### src/rtl/cam_capture_pkg.sv
// Shared types and default geometry for the camera capture path.
package cam_capture_pkg;

  typedef enum logic [1:0] {
    StIdle,
    StWaitVsync,
    StCapture,
    StDone
  } cap_state_t;

  localparam int unsigned H_ACTIVE_DEF = 320;
  localparam int unsigned V_ACTIVE_DEF = 240;

endpackage

### src/rtl/cam_capture_rgb565_sync_edge.sv
// Two-flop synchroniser with a registered previous value for edge detection.
module sync_edge (
  input  logic clk_i,
  input  logic reset_i,
  input  logic d_i,
  output logic level_o,
  output logic rise_o,
  output logic fall_o
);

  logic meta_q, sync_q, prev_q;

  // Synchroniser chain plus one-cycle-delayed copy for edge detection
  always_ff @(posedge clk_i) begin
    if (reset_i) begin
      meta_q <= 1'b0;
      sync_q <= 1'b0;
      prev_q <= 1'b0;
    end else begin
      meta_q <= d_i;
      sync_q <= meta_q;
      prev_q <= sync_q;
    end
  end

  assign level_o = sync_q;
  assign rise_o  = sync_q & ~prev_q;
  assign fall_o  = ~sync_q & prev_q;

endmodule

### src/rtl/cam_capture_rgb565.sv
// Samples an 8-bit camera bus, pairs bytes into RGB565 pixels and writes them
// to a linear frame buffer, with per-frame done pulse and sticky error flags.
module cam_capture_rgb565
  import cam_capture_pkg::*;
#(
  parameter int unsigned H_ACTIVE = H_ACTIVE_DEF,
  parameter int unsigned V_ACTIVE = V_ACTIVE_DEF,
  parameter int unsigned ADDR_W   = 17
) (
  input  logic              clk,
  input  logic              reset,
  input  logic              cam_pclk,
  input  logic              cam_vsync,
  input  logic              cam_href,
  input  logic [7:0]        cam_data,
  input  logic              capture_en,
  output logic              wr_en,
  output logic [ADDR_W-1:0] wr_addr,
  output logic [15:0]       wr_data,
  output logic              frame_done,
  output logic              busy,
  output logic              err_line,
  output logic              err_frame
);

  // Counters saturate one past the active size so overruns stay detectable
  localparam int unsigned ColW  = $clog2(H_ACTIVE + 2);
  localparam int unsigned LineW = $clog2(V_ACTIVE + 2);
  localparam logic [ColW-1:0]   ColMax   = ColW'(H_ACTIVE);
  localparam logic [LineW-1:0]  LineMax  = LineW'(V_ACTIVE);
  localparam logic [ADDR_W-1:0] LineStep = ADDR_W'(H_ACTIVE);

  logic pclk_lvl, pclk_rise, pclk_fall;
  logic href_lvl, href_rise, href_fall;
  logic vsync_lvl, vsync_rise, vsync_fall;
  logic unused_sync;

  sync_edge u_sync_pclk (
    .clk_i   (clk),
    .reset_i (reset),
    .d_i     (cam_pclk),
    .level_o (pclk_lvl),
    .rise_o  (pclk_rise),
    .fall_o  (pclk_fall)
  );

  sync_edge u_sync_href (
    .clk_i   (clk),
    .reset_i (reset),
    .d_i     (cam_href),
    .level_o (href_lvl),
    .rise_o  (href_rise),
    .fall_o  (href_fall)
  );

  sync_edge u_sync_vsync (
    .clk_i   (clk),
    .reset_i (reset),
    .d_i     (cam_vsync),
    .level_o (vsync_lvl),
    .rise_o  (vsync_rise),
    .fall_o  (vsync_fall)
  );

  assign unused_sync = pclk_lvl ^ pclk_fall ^ vsync_lvl;

  logic [7:0] data_meta_q, data_sync_q;
  logic       byte_stb;

  assign byte_stb = pclk_rise & href_lvl;

  cap_state_t        state_q, state_d;
  logic              phase_q, phase_d;
  logic [ColW-1:0]   col_q, col_d;
  logic [LineW-1:0]  line_q, line_d;
  logic [ADDR_W-1:0] base_q, base_d;
  logic [7:0]        hi_q, hi_d;
  logic              req_q, req_d;
  logic [ADDR_W-1:0] req_addr_q, req_addr_d;
  logic [15:0]       req_data_q, req_data_d;
  logic              wr_en_q, wr_en_d;
  logic [ADDR_W-1:0] wr_addr_q, wr_addr_d;
  logic [15:0]       wr_data_q, wr_data_d;
  logic              frame_done_q, frame_done_d;
  logic              busy_q, busy_d;
  logic              err_line_q, err_line_d;
  logic              err_frame_q, err_frame_d;

  // Next-state: frame FSM, pixel assembly, line bookkeeping, write staging
  always_comb begin
    state_d      = state_q;
    phase_d      = phase_q;
    col_d        = col_q;
    line_d       = line_q;
    base_d       = base_q;
    hi_d         = hi_q;
    req_d        = 1'b0;
    req_addr_d   = req_addr_q;
    req_data_d   = req_data_q;
    wr_en_d      = req_q;
    wr_addr_d    = wr_addr_q;
    wr_data_d    = wr_data_q;
    frame_done_d = 1'b0;
    err_line_d   = err_line_q;
    err_frame_d  = err_frame_q;

    // Extra stage so the strobe lands three cycles after the sampled pclk edge
    if (req_q) begin
      wr_addr_d = req_addr_q;
      wr_data_d = req_data_q;
    end

    unique case (state_q)
      StIdle: begin
        if (capture_en) begin
          state_d     = StWaitVsync;
          err_line_d  = 1'b0;
          err_frame_d = 1'b0;
        end
      end
      StWaitVsync: begin
        phase_d = 1'b0;
        col_d   = '0;
        line_d  = '0;
        base_d  = '0;
        if (vsync_fall) state_d = StCapture;
      end
      StCapture: begin
        if (href_rise) begin
          phase_d = 1'b0;
          col_d   = '0;
        end
        if (byte_stb) begin
          if (!phase_d) begin
            hi_d    = data_sync_q;
            phase_d = 1'b1;
          end else begin
            phase_d = 1'b0;
            if (col_d < ColMax && line_q < LineMax) begin
              req_d      = 1'b1;
              req_addr_d = base_q + ADDR_W'(col_d);
              req_data_d = {hi_q, data_sync_q};
            end
            if (col_d <= ColMax) col_d = col_d + ColW'(1);
          end
        end
        // Line bookkeeping settles here so a same-cycle vsync sees the new count
        if (href_fall) begin
          if (col_q != '0) begin
            if (line_q <= LineMax) line_d = line_q + LineW'(1);
            if (line_q < LineMax) base_d = base_q + LineStep;
          end
          if (phase_q || col_q != ColMax) err_line_d = 1'b1;
        end
        if (vsync_rise) state_d = StDone;
      end
      StDone: begin
        frame_done_d = 1'b1;
        if (line_q != LineMax) err_frame_d = 1'b1;
        state_d = capture_en ? StWaitVsync : StIdle;
      end
      default: state_d = StIdle;
    endcase

    busy_d = (state_d == StWaitVsync) || (state_d == StCapture);
  end

  // State and output registers with synchronous reset
  always_ff @(posedge clk) begin
    if (reset) begin
      data_meta_q  <= '0;
      data_sync_q  <= '0;
      state_q      <= StIdle;
      phase_q      <= 1'b0;
      col_q        <= '0;
      line_q       <= '0;
      base_q       <= '0;
      hi_q         <= '0;
      req_q        <= 1'b0;
      req_addr_q   <= '0;
      req_data_q   <= '0;
      wr_en_q      <= 1'b0;
      wr_addr_q    <= '0;
      wr_data_q    <= '0;
      frame_done_q <= 1'b0;
      busy_q       <= 1'b0;
      err_line_q   <= 1'b0;
      err_frame_q  <= 1'b0;
    end else begin
      data_meta_q  <= cam_data;
      data_sync_q  <= data_meta_q;
      state_q      <= state_d;
      phase_q      <= phase_d;
      col_q        <= col_d;
      line_q       <= line_d;
      base_q       <= base_d;
      hi_q         <= hi_d;
      req_q        <= req_d;
      req_addr_q   <= req_addr_d;
      req_data_q   <= req_data_d;
      wr_en_q      <= wr_en_d;
      wr_addr_q    <= wr_addr_d;
      wr_data_q    <= wr_data_d;
      frame_done_q <= frame_done_d;
      busy_q       <= busy_d;
      err_line_q   <= err_line_d;
      err_frame_q  <= err_frame_d;
    end
  end

  assign wr_en      = wr_en_q;
  assign wr_addr    = wr_addr_q;
  assign wr_data    = wr_data_q;
  assign frame_done = frame_done_q;
  assign busy       = busy_q;
  assign err_line   = err_line_q;
  assign err_frame  = err_frame_q;

endmodule
### config.mk
export PLATFORM = asap7
export DESIGN_NAME = cam_capture_rgb565
export DESIGN_NICKNAME = d
export VERILOG_FILES = /design/src/rtl/cam_capture_pkg.sv /design/src/rtl/cam_capture_rgb565_sync_edge.sv /design/src/rtl/cam_capture_rgb565.sv
export SDC_FILE = /design/constraint.sdc
export NUM_CORES = 1
export LEC_CHECK = 0
export BUFFER_PORTS_ARGS = -buffer_cell BUFx2_ASAP7_75t_R
export CAP_MARGIN = 15
export CORE_MARGIN = 1.5
export CORE_UTILIZATION = 40
export CORNER = WC
export DETAILED_ROUTE_END_ITERATION = 6
export GPL_TIMING_DRIVEN = 1
export PLACE_DENSITY = 0.64
export SLEW_MARGIN = 10
export SYNTH_ARGS = -nofsm -noshare
export SYNTH_HDL_FRONTEND = slang
export SYNTH_SLANG_ARGS = --single-unit
### constraint.sdc
# times in ps, capacitances in fF
create_clock -name clk -period 462 [get_ports clk]
set_clock_uncertainty 15 [all_clocks]
set_input_delay 46.2 -clock clk [delete_from_list [all_inputs] [get_ports clk]]
set_output_delay 46.2 -clock clk [all_outputs]
set_load 3 [all_outputs]
==> out/qor.yml, run 1 <==
setup_viol: 0
synth_cell_types: 33
seq_area_um2: 39.7
rsz0062_at_grt: "false"
dr.pass1.iters: 3
port_buffers: 51
die_x_um: 18.9
yosysSeqAreaShare: 0.394
synth_top_area_share: 0.394
p_leak_nw: 1540
via_per_inst: 6.60
fin_crit_sh: 0.990
grt_max_degree: 73
p_clk_frac: 0.483
synth_xor_area_frac: 0.0128
core_area_um2: 248
hold_viol: 0
fillers: 1253
tightestPinTransition_ps: 165
synth_nets: 833
setup_slack_ps: 4.85
cts_sinks: 136
switching_share: 0.240
row_count: 58
min_from: "reset"
startpoint_type: "flip-flop"
synth_area_um2: 101
max-cap-violations: 0
fmax_mhz: 2190
clkLatencyLatePin_ps: 127
ys.flop_type: "DFFHQNx1"
crit_path_end_kind: "flip-flop"
fin_hold_ws_ps: 5.06
crit_arrival_ps: 558
grt.overflow.total: 0
period_minus_slack_ps: 457
clkSlewWorstSetupHoldPaths_ps: 24
p_comb_frac: 0.056
cts_buffers: 17
post_drt_wl_per_cell_um: 1.71
ir_drop_mv: 2.40
grt_pass1_vias: 5855
pwr_density_cell_mw_per_mm2: 5390
antenna_cells: 0
synthTopCellsByCount: "DFFHQNx1 (136), INVx1 (119), BUFx2 (111)"
track_usage: 0.0580
yosys.area_share.adder: 0
synth_area_leader_cell: "DFFHQNx1"
synthSimpleGateAreaFrac: 0.255
multi_input_area_um2: 46.1
yosysMostFrequentCell: "DFFHQNx1"
hold_path_class: "primary input to flip-flop"
routed_wl_um: 1700
synth_compound_area_frac: 0.190
crit_path_start: "u_sync_href.prev_q"
clockBufferDepth: 2
p_switching_mw: 0.146
h-tree-depth: 4
detailed_place_hpwl_um: 1180
syn_to_final_growth_pct: 12.3
dieArea_um2: 356
drt_iter0_markers: 189
ys_ff_latch: 136
worstPathMaxFanout: 28
power_frac_seq: 0.461
status: "finished, final reports clean"
avgSynthCellArea_um2: 0.123
cts_tree: "done"
relSlewSlack: 0.483
crit_type: "flip-flop to flip-flop"
fin_nets: 877
worstReg2RegStart: "u_sync_href.prev_q"
synth_comb_area_leader: "simple AND/OR/NAND/NOR gates"
drive_above_1_share: 0.381
grt_pass1_wl_um: 2780
drv_slew: 0
die_h_um: 18.9
syn-instance-count: 819
gp_congestion: 0.532
start_util: 0.406
internal_power_mw: 0.461
synth-warning-count: 1
worst-endpoint-required_ps: 562
synthTopCellsByArea: "DFFHQNx1 (39%), BUFx2 (8.0%), OA211x2 (8.0%)"
drc_errors: 0
pre_cts_ws_ps: 7.32
vias: 6550
drtAntennaViolNets: 0
ios: 52
root_buffer: "BUFx4"
async_reset_ff_frac: 0
-- placed cells by master, fill, tap and decap left out, types with 5 or more instances in the layout --
cell / netlist / final
AND5x1: 15 / 15
DFFHQNx1: 136 / 135
AO21x1: 27 / 27
OR3x1: 21 / 21
OR2x2: 13 / 13
XNOR2x2: 6 / 6
BUFx6f: 4 / 9
AO221x1: 7 / 7
OR4x1: 22 / 22
AOI211x1: 5 / 5
INVx1: 119 / 117
OA21x2: 16 / 16
OA211x2: 69 / 69
AND3x1: 34 / 34
BUFx10: 0 / 19
AND2x2: 31 / 30
NOR3x1: 10 / 10
AND4x1: 16 / 16
AOI21x1: 8 / 8
NOR2x1: 34 / 34
BUFx2: 111 / 137
NAND2x1: 72 / 72
OAI21x1: 9 / 9
-- sequential cells by signal, summed over array words and instances, names as in the netlist, 2 cells and up --
register     flops
data_meta_q      8
col_q            9
hi_q             8
base_q          11
data_sync_q      8
wr_data         16
state_q          2
req_data_q      16
req_addr_q      17
line_q           8
wr_addr         17
-- routing by layer --
layer	wire, um	global-route usage
M7	0	0
M6	0	0
M4	109	0.0157
M5	41	0.0200
M3	760	0.103
M2	785	0.146
-- layout make-up --
type,count,area share
Multi-Input combinational cell,437,0.408
Timing Repair Buffer,150,0.104
Clock buffer,22,0.0390
Clock inverter,10,0.0196
Sequential cell,136,0.351
Tap cell,116,0.0299
Inverter,121,0.0477
-- power groups by stage --
stage | Clock (mW) | Combinational, mW | Sequential (mW)
3_3_place_gp | 0 | 0.0296 | 0.290
5_1_grt | 0.308 | 0.0362 | 0.281
4_1_cts | 0.297 | 0.0337 | 0.280
2_1_floorplan | 0 | 0.0249 | 0.289
3_5_place_dp | 0 | 0.0296 | 0.290
6_report | 0.294 | 0.0343 | 0.281
-- timing repair --
action,4_1_cts,5_1_grt
setup buffers,0,7
hold buffers,37,1
endpoints found under the setup margin,0,30
hold endpoints to repair,16,1
gates resized for setup,0,8
-- worst paths after layout --
path / depth (start not counted) / slack (ps) / end
worst max-delay path: 6 / 5 / req_addr_q[15]
worst min register to register: 1 / 51 / data_sync_q[6]
worst max register to register: 6 / 5 / req_addr_q[15]
worst min-delay path: 4 / 5 / wr_en
-- per-stage QoR --
stage	utilization	cells	area, um2	total power, mW	setup TNS [ps]
floorplan	-	819	101	0.314	-30.4
global placement	0.415	915	103	0.319	0
detailed placement	0.415	915	103	0.319	0
CTS	0.452	984	112	0.611	0
global route	0.456	992	113	0.624	0
finish	0.456	992	113	0.609	0
-- critical path: stages, from the launching register on --
cell      delay [ps]
DFFHQNx1          98
BUFx6f            41
OR5x1             70
OR4x1             65
BUFx10            48
AND3x1            38
OR4x1             59
-- logic make-up (layout without fill, tap and decap cells) --
logic type | count (synthesis) | after routing
AND/OR/NAND/NOR | 272 | 272
AO/OA/AOI/OAI | 157 | 157
XOR/XNOR | 8 | 8
flip-flops | 136 | 136
buffers and inverters | 246 | 303
Note: power is estimated with default switching activity, not from simulation.
==> run 2, diff against run 1 <==
--- a/config.mk
+++ b/config.mk
@@ -8,11 +8,11 @@
 export BUFFER_PORTS_ARGS = -buffer_cell BUFx2_ASAP7_75t_R
 export CAP_MARGIN = 15
 export CORE_MARGIN = 1.5
-export CORE_UTILIZATION = 40
+export CORE_UTILIZATION = 35
 export CORNER = WC
 export DETAILED_ROUTE_END_ITERATION = 6
 export GPL_TIMING_DRIVEN = 1
-export PLACE_DENSITY = 0.64
+export PLACE_DENSITY = 0.58
 export SLEW_MARGIN = 10
 export SYNTH_ARGS = -nofsm -noshare
 export SYNTH_HDL_FRONTEND = slang
==> run 2 against run 1 <==
Sequential cell count is the same. Via count increased by 0.82%. Non-clock buffer count increased by 1. Worst hold slack gained 0.33 ps. Cell count is 0.91% higher. Sequential power about the same. Sequential share of layout area barely moved. Core utilization down 5.6 points. Fmax grew 1.0%. Global-route usage shrank 0.35 points. Register-to-register slack better by 5 ps. Critical path type unchanged. Critical endpoint is now req_addr_q[14]. Largest power group unchanged.
==> out/qor.yml, run 2 (same netlist as run 1, synthesis figures left out) <==
die_x_um: 20.0
worst-endpoint-required_ps: 561
vias: 6604
tightestPinTransition_ps: 156
cts_sinks: 136
drtAntennaViolNets: 0
crit_path_end_kind: "flip-flop"
h-tree-depth: 4
hold_path_class: "primary input to flip-flop"
final_util: 0.400
cts_buffers: 17
fin_crit_sh: 0.980
rsz0062_at_grt: "false"
rr_worst_depth: 6
drc_errors: 0
detailed_place_hpwl_um: 1260
drive_above_1_share: 0.381
grt.overflow.total: 0
via_per_inst: 6.60
ios: 52
gp_congestion: 0.536
cts_tree: "done"
dr.pass1.iters: 4
relSlewSlack: 0.514
min_to: "state_q[0]"
start_util: 0.356
clkSlewWorstSetupHoldPaths_ps: 24
final_cell_mix: "BUFx2 (138), DFFHQNx1 (135), INVx1 (117), NAND2x1 (72), OA211x2 (69)"
power_frac_seq: 0.438
status: "finished, final reports clean"
core_area_um2: 283
hold_depth: 4
dieArea_um2: 398
drt_iter0_markers: 226
max-cap-violations: 0
startpoint_type: "flip-flop"
die_h_um: 20.0
syn_to_final_growth_pct: 12.5
ir_drop_mv: 2.25
root_buffer: "BUFx4"
drv_slew: 0
fmax_mhz: 2210
setup_slack_ps: 9.45
routed_wl_um: 1800
p_leak_nw: 1560
worstPathMaxFanout: 28
final_common_cell: "BUFx2"
clkLatencyLatePin_ps: 125
setup_viol: 0
post_drt_wl_per_cell_um: 1.80
period_minus_slack_ps: 453
hold_viol: 0
fin_nets: 878
pre_cts_ws_ps: 3.81
reg2reg_to: "req_addr_q[14]"
p_switching_mw: 0.141
r2r_slack_ps: 9
final_area_um2: 113
grt_pass1_wl_um: 2920
grt_pass1_vias: 6028
min_from: "capture_en"
clockBufferDepth: 2
port_buffers: 51
row_count: 62
internal_power_mw: 0.498
worstReg2RegStart: "u_sync_href.prev_q"
crit_type: "flip-flop to flip-flop"
finalPower_mw: 0.641
fillers: 1406
track_usage: 0.0545
post_dp_cell_area_um2: 103
pwr_density_cell_mw_per_mm2: 5660
p_clk_frac: 0.508
crit_arrival_ps: 552
switching_share: 0.221
p_comb_frac: 0.054
grt_max_degree: 68
antenna_cells: 0
==> run 2: per-stage QoR <==
step	cells	TNS, ps	hold slack [ps]
floorplan	819	-30.4	40.8
global placement	926	0	56.7
detailed placement	926	0	57.1
CTS	999	0	3.24
global route	1001	0	1.86
finish	1001	0	5.38
==> run 2: worst max path at each step <==
stage,startpoint,end,slack [ps],cells past startpoint
floorplan,u_sync_href.level_o,req_data_q[10],-3,10
global placement,col_q[7],req_data_q[1],10,7
detailed placement,col_q[7],req_data_q[9],4,7
CTS,u_sync_href.prev_q,req_addr_q[14],7,6
global route,u_sync_href.prev_q,req_data_q[2],3,7
finish,u_sync_href.prev_q,req_addr_q[14],9,6
==> run 2: repair_timing <==
item                       in CTS  in global routing
hold endpoints to repair       21                  0
hold buffers                   39                  0
setup buffers                   2                  2
setup endpoints to repair       5                 14
resized for setup               0                  2
==> run 2: power groups by stage <==
stage | combinational (mW) | clock, mW | sequential [mW]
final | 0.0343 | 0.325 | 0.281
after global routing | 0.0363 | 0.337 | 0.281
after CTS | 0.0344 | 0.329 | 0.281
after detailed placement | 0.0300 | 0 | 0.290
after global placement | 0.0299 | 0 | 0.290
after floorplan | 0.0249 | 0 | 0.289
==> run 2: layout make-up <==
class / count / area, um2 / share of cell area
clock buffers: 25 / 5.50 / 0.0486
clock inverters: 7 / 0.962 / 0.00851
inverters: 121 / 5.39 / 0.0477
multi-input cells: 437 / 46.1 / 0.407
flip-flops and latches: 136 / 39.7 / 0.351
well taps: 124 / 3.62 / 0.0320
repair buffers: 151 / 11.9 / 0.105
==> run 2: worst max-delay path, stage by stage, from the launching register on <==
cell and delay, ps:
DFFHQNx1 87, BUFx6f 40, OR5x1 75, OR4x1 66, BUFx10 48, AND3x1 39, OR4x1 58
==> run 2: metal layers <==
layer,share of wire,GRT usage,routed length (um)
M3,0.44,0.0967,792
M7,0,0,0
M5,0.020,0.0148,36
M6,0,0,0
M4,0.067,0.0167,120
M2,0.47,0.139,849
==> run 3, diff against run 2 <==
--- a/config.mk
+++ b/config.mk
@@ -12,7 +12,7 @@
 export CORNER = WC
 export DETAILED_ROUTE_END_ITERATION = 6
 export GPL_TIMING_DRIVEN = 1
-export PLACE_DENSITY = 0.58
+export PLACE_DENSITY = 0.56
 export SLEW_MARGIN = 10
 export SYNTH_ARGS = -nofsm -noshare
 export SYNTH_HDL_FRONTEND = slang
==> constraint.sdc (replaced) <==
# times in ps, capacitances in fF
create_clock -name clk -period 490 [get_ports clk]
set_clock_uncertainty 15 [all_clocks]
set_input_delay 49 -clock clk [delete_from_list [all_inputs] [get_ports clk]]
set_output_delay 49 -clock clk [all_outputs]
set_load 3 [all_outputs]
==> run 3 against run 2 <==
Non-clock buffer count fell by 25. Cell count fell by 2.5%. Sequential share of layout area rose by 0.38 points. Core utilization is 0.42 points lower. Die area unchanged. Sequential cell count unchanged. Setup slack better by 4.8 ps. Fmax shrank 4.9%. Design area down 1.0%. Critical endpoint is now line_q[2]. Largest cell class unchanged.
==> out/qor.yml, run 3 (same netlist as run 1, synthesis figures left out) <==
fin_nets: 853
grt_max_degree: 51
core_area_um2: 283
max-cap-violations: 0
worstPathMaxFanout: 8
crit_type: "flip-flop to flip-flop"
drv_slew: 0
crit_arrival_ps: 563
grt_pass1_wl_um: 2880
vias: 6626
seq_area_um2: 39.7
cp_top_family: "simple AND/OR/NAND/NOR gates"
status: "finished, final reports clean"
row_count: 62
detailed_place_hpwl_um: 1230
routed_wl_um: 1790
p_leak_nw: 1490
rsz0062_at_grt: "false"
fmax_mhz: 2100
fin_hold_ws_ps: 6.79
gp_congestion: 0.552
drt_iter0_markers: 173
die_h_um: 20.0
drtAntennaViolNets: 0
crit_chain: "BUFx2 > AND3x1 > NAND2x1 > OR4x1 > AND5x1 > AO21x1"
post_drt_wl_per_cell_um: 1.83
worst-endpoint-required_ps: 578
cts_sinks: 136
relSlewSlack: 0.357
dieArea_um2: 398
cts_buffers: 17
syn_to_final_growth_pct: 11.3
grt_pass1_vias: 5892
final_util: 0.396
via_per_inst: 6.79
critPathMaxStageDelay_ps: 122
hold_viol: 0
drive_above_1_share: 0.363
period_minus_slack_ps: 476
die_x_um: 20.0
track_usage: 0.0539
ios: 52
post-place-cells: 908
r2r_slack_ps: 14
critPathBufInv: 1
final_common_cell: "DFFHQNx1"
h-tree-depth: 4
clkLatencyLatePin_ps: 126
cts_tree: "done"
crit_path_end_kind: "flip-flop"
grt.overflow.total: 0
setup_viol: 0
pwr_density_cell_mw_per_mm2: 5240
drc_errors: 0
fin_crit_sh: 0.971
ir_drop_mv: 1.80
multi_input_area_um2: 46.1
clkSlewWorstSetupHoldPaths_ps: 25
tightestPinTransition_ps: 206
fin_setup_tns_ps: 0
dr.pass1.iters: 4
fillers: 1317
startpoint_type: "flip-flop"
port_buffers: 51
clockBufferDepth: 2
hold_path_class: "primary input to flip-flop"
antenna_cells: 0
start_util: 0.356
critPathSlowestCell: "DFFHQNx2"
finalNonFillerCells: 976
cts_setup_buffers: 0
final_cell_mix: "DFFHQNx1 (134), INVx1 (118), BUFx2 (116), NAND2x1 (72), OA211x2 (69)"
root_buffer: "BUFx4"
## run 3: cell types whose count changed in the layout (fill, tap and decap cells not counted), sizes merged
cell / before / now
INV: 127 / 125
BUF: 176 / 145
CKINVDC: 1 / 9
## run 3: power by group
group | internal (mW) | switching, mW | leakage [nW]
registers | 0.262 | 0.00252 | 350
clock network | 0.162 | 0.129 | 119
logic | 0.0129 | 0.0167 | 1020
total | 0.437 | 0.148 | 1490
## run 3: final cells by class
cell class                      count  area share
Clock buffer                       19      0.0379
Clock inverter                     13      0.0302
Inverter                          121      0.0479
Multi-Input combinational cell    437       0.411
Sequential cell                   136       0.355
Tap cell                          124      0.0323
Timing Repair Buffer              126      0.0857
## run 3: layer usage
metal / up-vias / track usage / wire length, um
M1: 2729 / - / -
M3: 248 / 0.0958 / 792
M5: 0 / 0.0130 / 33
M2: 3609 / 0.139 / 848
M6: 0 / 0 / 0
M4: 40 / 0.0161 / 111
M7: - / 0 / 0
## run 3: per-stage QoR
stage	instance area (um2)	power (mW)	worst slack, ps
global route	112	0.602	1.80
global placement	102	0.301	18.8
floorplan	101	0.296	22.4
detailed placement	102	0.300	14.0
finish	112	0.587	14.3
CTS	112	0.591	7.05
## run 3: tightest hold or removal path, delay by kind of cell
| kind | cells | cell delay (ps) |
|---|---|---|
| buf+inv | 2 | 54 |
| compound gates | 1 | 40 |
| simple gates | 1 | 24 |
## run 3: final timing paths
kind	from	endpoint	cells past startpoint
worst max-delay path	col_q[7]	line_q[2]	6
worst min-delay path	capture_en	state_q[0]	4
worst max register to register	col_q[7]	line_q[2]	6
worst min register to register	data_meta_q[4]	data_sync_q[4]	1
## run 3: repair_timing
action | in CTS | in global routing
hold endpoints to repair | 16 | 0
endpoints found under the setup margin | 0 | 11
gates resized for setup | 0 | 1
hold buffers | 36 | 0
